File: src/rtl/cnn_mac_pool_engine.sv
// Multi-beat MAC over N_FILT filters followed by max/average pooling of the
// filter results, with a saturated result presented on a valid/ready port.
module cnn_mac_pool_engine #(
  parameter int DATA_W = 8,
  parameter int N_IN   = 16,
  parameter int LANES  = 4,
  parameter int N_FILT = 4,
  parameter int ACC_W  = 2*DATA_W + $clog2(N_IN),
  parameter int OUT_W  = 16
) (
  input  logic                             Clk,
  input  logic                             Rst,
  input  logic                             In_Valid,
  output logic                             In_Ready,
  input  logic [LANES*DATA_W-1:0]          In_Data,
  input  logic [N_FILT*LANES*DATA_W-1:0]   W_Data,
  input  logic                             Mode,
  output logic                             Out_Valid,
  input  logic                             Out_Ready,
  output logic [OUT_W-1:0]                 Out_Data,
  output logic [$clog2(N_FILT)-1:0]        Out_Idx,
  output logic                             Out_Sat
);

  localparam int BEATS = N_IN / LANES;
  localparam int BW    = (BEATS > 1) ? $clog2(BEATS) : 1;
  localparam int FW    = $clog2(N_FILT);
  localparam int SUM_W = ACC_W + FW;

  typedef enum logic [1:0] {ST_ACC, ST_POOL, ST_OUT} state_t;

  state_t            state_q, state_d;
  logic [BW-1:0]     beat_q, beat_d;
  logic              mode_q, mode_d;
  logic [ACC_W-1:0]  acc_q [N_FILT];
  logic [ACC_W-1:0]  acc_d [N_FILT];
  logic [ACC_W-1:0]  beat_sum [N_FILT];
  logic [OUT_W-1:0]  data_q, data_d;
  logic [FW-1:0]     idx_q, idx_d;
  logic              sat_q, sat_d;

  logic [ACC_W-1:0]  max_val;
  logic [FW-1:0]     max_idx;
  logic [SUM_W-1:0]  sum_all;
  logic [SUM_W-1:0]  pool_val;
  logic [OUT_W-1:0]  pool_data;
  logic              pool_sat;

  // Operands are widened before multiplying so the product is not truncated.
  always_comb begin
    for (int f = 0; f < N_FILT; f++) begin
      beat_sum[f] = '0;
      for (int k = 0; k < LANES; k++) begin
        beat_sum[f] = beat_sum[f]
          + ACC_W'(In_Data[k*DATA_W +: DATA_W]) * ACC_W'(W_Data[(f*LANES+k)*DATA_W +: DATA_W]);
      end
    end
  end

  // Strict comparison keeps the lowest index on ties.
  always_comb begin
    max_val = acc_q[0];
    max_idx = '0;
    sum_all = '0;
    for (int f = 0; f < N_FILT; f++) begin
      sum_all = sum_all + SUM_W'(acc_q[f]);
      if (acc_q[f] > max_val) begin
        max_val = acc_q[f];
        max_idx = FW'(f);
      end
    end
    pool_val = mode_q ? (sum_all >> FW) : SUM_W'(max_val);
  end

  generate
    if (SUM_W > OUT_W) begin : g_sat
      assign pool_sat  = |pool_val[SUM_W-1:OUT_W];
      assign pool_data = pool_sat ? {OUT_W{1'b1}} : pool_val[OUT_W-1:0];
    end else begin : g_nosat
      assign pool_sat  = 1'b0;
      assign pool_data = OUT_W'(pool_val);
    end
  endgenerate

  always_comb begin
    state_d = state_q;
    beat_d  = beat_q;
    mode_d  = mode_q;
    acc_d   = acc_q;
    data_d  = data_q;
    idx_d   = idx_q;
    sat_d   = sat_q;
    case (state_q)
      ST_ACC: begin
        if (In_Valid) begin
          for (int f = 0; f < N_FILT; f++) acc_d[f] = acc_q[f] + beat_sum[f];
          if (beat_q == '0) mode_d = Mode;
          if (beat_q == BW'(BEATS-1)) begin
            beat_d  = '0;
            state_d = ST_POOL;
          end else begin
            beat_d = beat_q + 1'b1;
          end
        end
      end
      ST_POOL: begin
        data_d  = pool_data;
        idx_d   = mode_q ? '0 : max_idx;
        sat_d   = pool_sat;
        state_d = ST_OUT;
      end
      ST_OUT: begin
        if (Out_Ready) begin
          for (int f = 0; f < N_FILT; f++) acc_d[f] = '0;
          mode_d  = 1'b0;
          state_d = ST_ACC;
        end
      end
      default: state_d = ST_ACC;
    endcase
  end

  always_ff @(posedge Clk) begin
    if (Rst) begin
      state_q <= ST_ACC;
      beat_q  <= '0;
      mode_q  <= 1'b0;
      data_q  <= '0;
      idx_q   <= '0;
      sat_q   <= 1'b0;
      for (int f = 0; f < N_FILT; f++) acc_q[f] <= '0;
    end else begin
      state_q <= state_d;
      beat_q  <= beat_d;
      mode_q  <= mode_d;
      data_q  <= data_d;
      idx_q   <= idx_d;
      sat_q   <= sat_d;
      for (int f = 0; f < N_FILT; f++) acc_q[f] <= acc_d[f];
    end
  end

  assign In_Ready  = (state_q == ST_ACC);
  assign Out_Valid = (state_q == ST_OUT);
  assign Out_Data  = data_q;
  assign Out_Idx   = idx_q;
  assign Out_Sat   = sat_q;

endmodule

File: config.mk
export PLATFORM = asap7
export DESIGN_NAME = cnn_mac_pool_engine
export DESIGN_NICKNAME = d
export VERILOG_FILES = /design/src/rtl/cnn_mac_pool_engine.sv
export SDC_FILE = /design/constraint.sdc
export NUM_CORES = 2
export LEC_CHECK = 0
export BUFFER_PORTS_ARGS = -buffer_cell BUFx2_ASAP7_75t_R
export CAP_MARGIN = 30
export CORE_MARGIN = 1
export CORE_UTILIZATION = 31
export CORNER = TC
export CTS_CLUSTER_SIZE = 28
export DETAILED_ROUTE_END_ITERATION = 10
export GPL_ROUTABILITY_DRIVEN = 0
export SLEW_MARGIN = 25
export SYNTH_ARGS = -nofsm -noshare
export SYNTH_HDL_FRONTEND = slang
export SYNTH_SLANG_ARGS = --single-unit
File: constraint.sdc
# times in ps, capacitances in fF
create_clock -name Clk -period 4040 [get_ports Clk]
set_input_delay 808 -clock Clk [delete_from_list [all_inputs] [get_ports Clk]]
set_output_delay 808 -clock Clk [all_outputs]
set_load 10 [all_outputs]
==> results.md <==
- Core area: 2140 sq um
- Avg Cell Area, Syn: approximately 0.11 sq um
- Fin crit period: around 2000 ps
- Fin. Hold Viols: 0
- Max Clk Rate: just under 0.5 GHz
- Synth top area cells: FAx1 (28%), AND2x2 (12%), XNOR2x2 (10%)
- Initial Util: 31.2%
- Synth cell types: 51
- Routed WL: 18900 um
- Max Slew Vio Count: 0
- Wire length per cell: 2.93 um
- Syn Inst Count: 6146
- Setup bufs post-CTS: 0
- Die width: between 40 and 50 um
- Cell mode on critical path: MAJx2
- ANT cells: 0
- CTS max path bufs: 2
- Final setup margin: 1998 ps
- Status: completed
- Drt pass-1 iters: 4
- Slew @ Worst Pin: 222 ps
- Via count of the first global-routing pass: 44707
- RR Endpoint: acc_q[59]$_SDFFE_PP0P_
- Area grow syn2layout: 1.04%
- Worst R2R Setup Slack: roughly 2800 ps
- Worst Path Max Fanout: 38
- Worst path max stage delay: 90 ps
- Critical Path Source Type: input pin
- RR Startpoint: acc_q[44]$_SDFFE_PP0P_
- Sum Neg Setup Slack: 0 ps
- # resized after CTS: 0
- Hold Path Depth: 2
- Iter 0 DRT Violations: 1365
- Crit path kind: input pin to flop
- Antenna Nets Post-Route: 0
- DR DRC count: 0
- Final net count: around 7100
- Number of port buffers: 185
- Setup violators final: 0
- Asr flop ratio synth: 0%
- Area leader, netlist: FAx1
- Worst min-delay path category: flop to flop
- Worst path required time: between 4000 and 5000 ps
- Clk root buf: BUFx16f
- Worst Path Arrival: 2075 ps
- Die area: roughly 2300 sq um
- R2r worst-path depth: 33
- Skew-Pair Late Insertion Delay: 56 ps
- Share of cells above drive strength 1: between 30% and 40%
- Clk sink count: 104
- Total grt overflow: 0
- Hold buffers post-CTS: 0
- Worst setup EP type: flop
- HP Start: beat_q[1]$_SDFFE_PP0P_
- Ports: 186
- Reg clk slew, reported paths: 14 ps
- Tcrit/Tclk final: about 50%
- Final Skew: 8.28 ps
- Mapped Area: around 670 sq um
- Global-route wire length before repair: 28000 um
- Top-area cell type share of the netlist area: 28.1%
- RSZ-0062 raised after global routing: no
- Gr usage total: under 10%
- Total CTS buffers: 9
- Worst slew margin: between 30% and 40%
- Syn nets: roughly 7200
- Synth Warn #: 1
- Hpwl dp: 15800 um
- Vias per cell: between 7 and 8
- Largest net degree at the start of global routing: 81
- Worst Hold End: state_q[0]$_SDFFE_PP0P_
- Vias: 49262
- Pre-CTS setup slack: slightly below 2000 ps
- TritonCTS clock tree: done
- Synthesized flop and latch total: 104
- Rows: 171
- Die Y: slightly below 50 um
- Slowest-stage cell, CP: FAx1
- Sequential share of the synthesized area: under 10%
- H-tree Lvls: 3
- Max cap viols: 0
- Top_reg_cell synth: DFFHQNx1
-- kinds of logic (layout without fill, tap and decap cells) --
group | Yosys count | after routing | share of synthesized area, %
xor+xnor | 625 | 625 | 15.0
fa+ha+maj | 1117 | 1117 | 32.0
simple gates | 1775 | 1775 | 23.7
buf+inv | 1918 | 1789 | 14.3
flops | 104 | 104 | 4.54
compound gates | 607 | 607 | 10.4
-- sequential cells by signal (all words and copies together) (netlist names) --
name / flops
Out_Data: 16
Out_Idx: 2
Out_Sat: 1
acc_q: 80
beat_q: 2
mode_q: 1
state_q: 2
-- per-stage QoR --
step	hold slack, ps	instance area, sq um	util, %	std cells
3_3_place_gp	67.7	669	31.3	6425
5_1_grt	72.6	674	31.5	6445
2_1_floorplan	65.9	667	-	6146
6_report	68.9	674	31.5	6445
4_1_cts	68.7	673	31.5	6441
3_5_place_dp	69.0	669	31.3	6425
-- final cells by class --
type                       instances  area, sq um
fill                            9980         1460
multi-input combinational       4124          542
inverter                        1550         67.9
sequential                       104         30.3
timing repair buffer             223         17.4
tap                              428         12.5
clock buffer                      10         3.09
clock inverter                     6         1.41
-- layout by cell type, fill, tap and decap left out, types with 64 or more instances in the layout --
master	instances
XOR2x2	196
BUFx2	185
AO21x1	182
NAND2x1	302
FAx1	919
AOI21x1	73
MAJx2	198
AO32x1	91
DFFHQNx1	104
AND4x1	120
XNOR2x2	427
NOR2x1	150
AND3x1	143
INVx1	1543
OA211x2	64
AND2x2	926
-- cells in the mapped netlist (2+ instances only) --
library cell and instances:
XOR2x2 196, INVx2 6, OAI21x1 33, MAJx2 198
OA221x2 3, OR5x1 4, BUFx4f 4, OR2x2 45
NAND2x1 302, NAND3x1 4, OR3x1 55, OAI22x1 7
OA22x2 5, AO22x1 20, AND2x2 926, AOI22x1 15
BUFx3 10, OR4x1 15, OA31x2 5, AO211x2 8
AO33x2 4, AND4x1 120, AOI211x1 12, OA21x2 54
XNOR2x1 2, OA33x2 3, XNOR2x2 427, AO32x1 91
AND5x1 4, BUFx6f 4, NOR2x1 150, OA211x2 64
FAx1 919, AO221x1 21, AOI221x1 3, AND3x1 143
AO21x1 182, INVx1 1544, DFFHQNx1 104, NOR3x1 2
AOI21x1 73, BUFx2 350
-- routing by layer --
| metal | share of wire [%] | track usage [%] | wire [um] | vias up |
|---|---|---|---|---|
| M6 | 0.13 | 0 | 25 | 2 |
| M4 | 13 | 2.97 | 2440 | 272 |
| M3 | 48 | 19.1 | 9010 | 3743 |
| M1 | - | - | - | 16133 |
| M7 | 0.026 | 0.0236 | 5 | - |
| M2 | 37 | 24.2 | 7030 | 29108 |
| M5 | 2.1 | 1.30 | 403 | 4 |
-- worst max-delay path by stage --
| stage | start | to | slack (ps) | cells after the start |
|---|---|---|---|---|
| after CTS | In_Data[0] | acc_q[59]$_SDFFE_PP0P_ | 1998 | 36 |
| after floorplan | In_Data[1] | acc_q[59]$_SDFFE_PP0P_ | 2032 | 37 |
| after detailed placement | In_Data[0] | acc_q[59]$_SDFFE_PP0P_ | 1945 | 36 |
| after global placement | In_Data[0] | acc_q[59]$_SDFFE_PP0P_ | 1944 | 36 |
| after global routing | In_Data[0] | acc_q[59]$_SDFFE_PP0P_ | 1950 | 36 |
| final | In_Data[0] | acc_q[59]$_SDFFE_PP0P_ | 1998 | 36 |
-- critical path: cells and delay by family --
kind | cells | cell delay, ps
AND/OR/NAND/NOR | 4 | 133
XOR/XNOR | 2 | 71
buffers and inverters | 7 | 191
adder cells (fa/ha/maj) | 18 | 738
AO/OA/AOI/OAI | 5 | 124
Power is not shown: default switching activity piles up to over one toggle a cycle in this logic, so the estimate is an artifact.
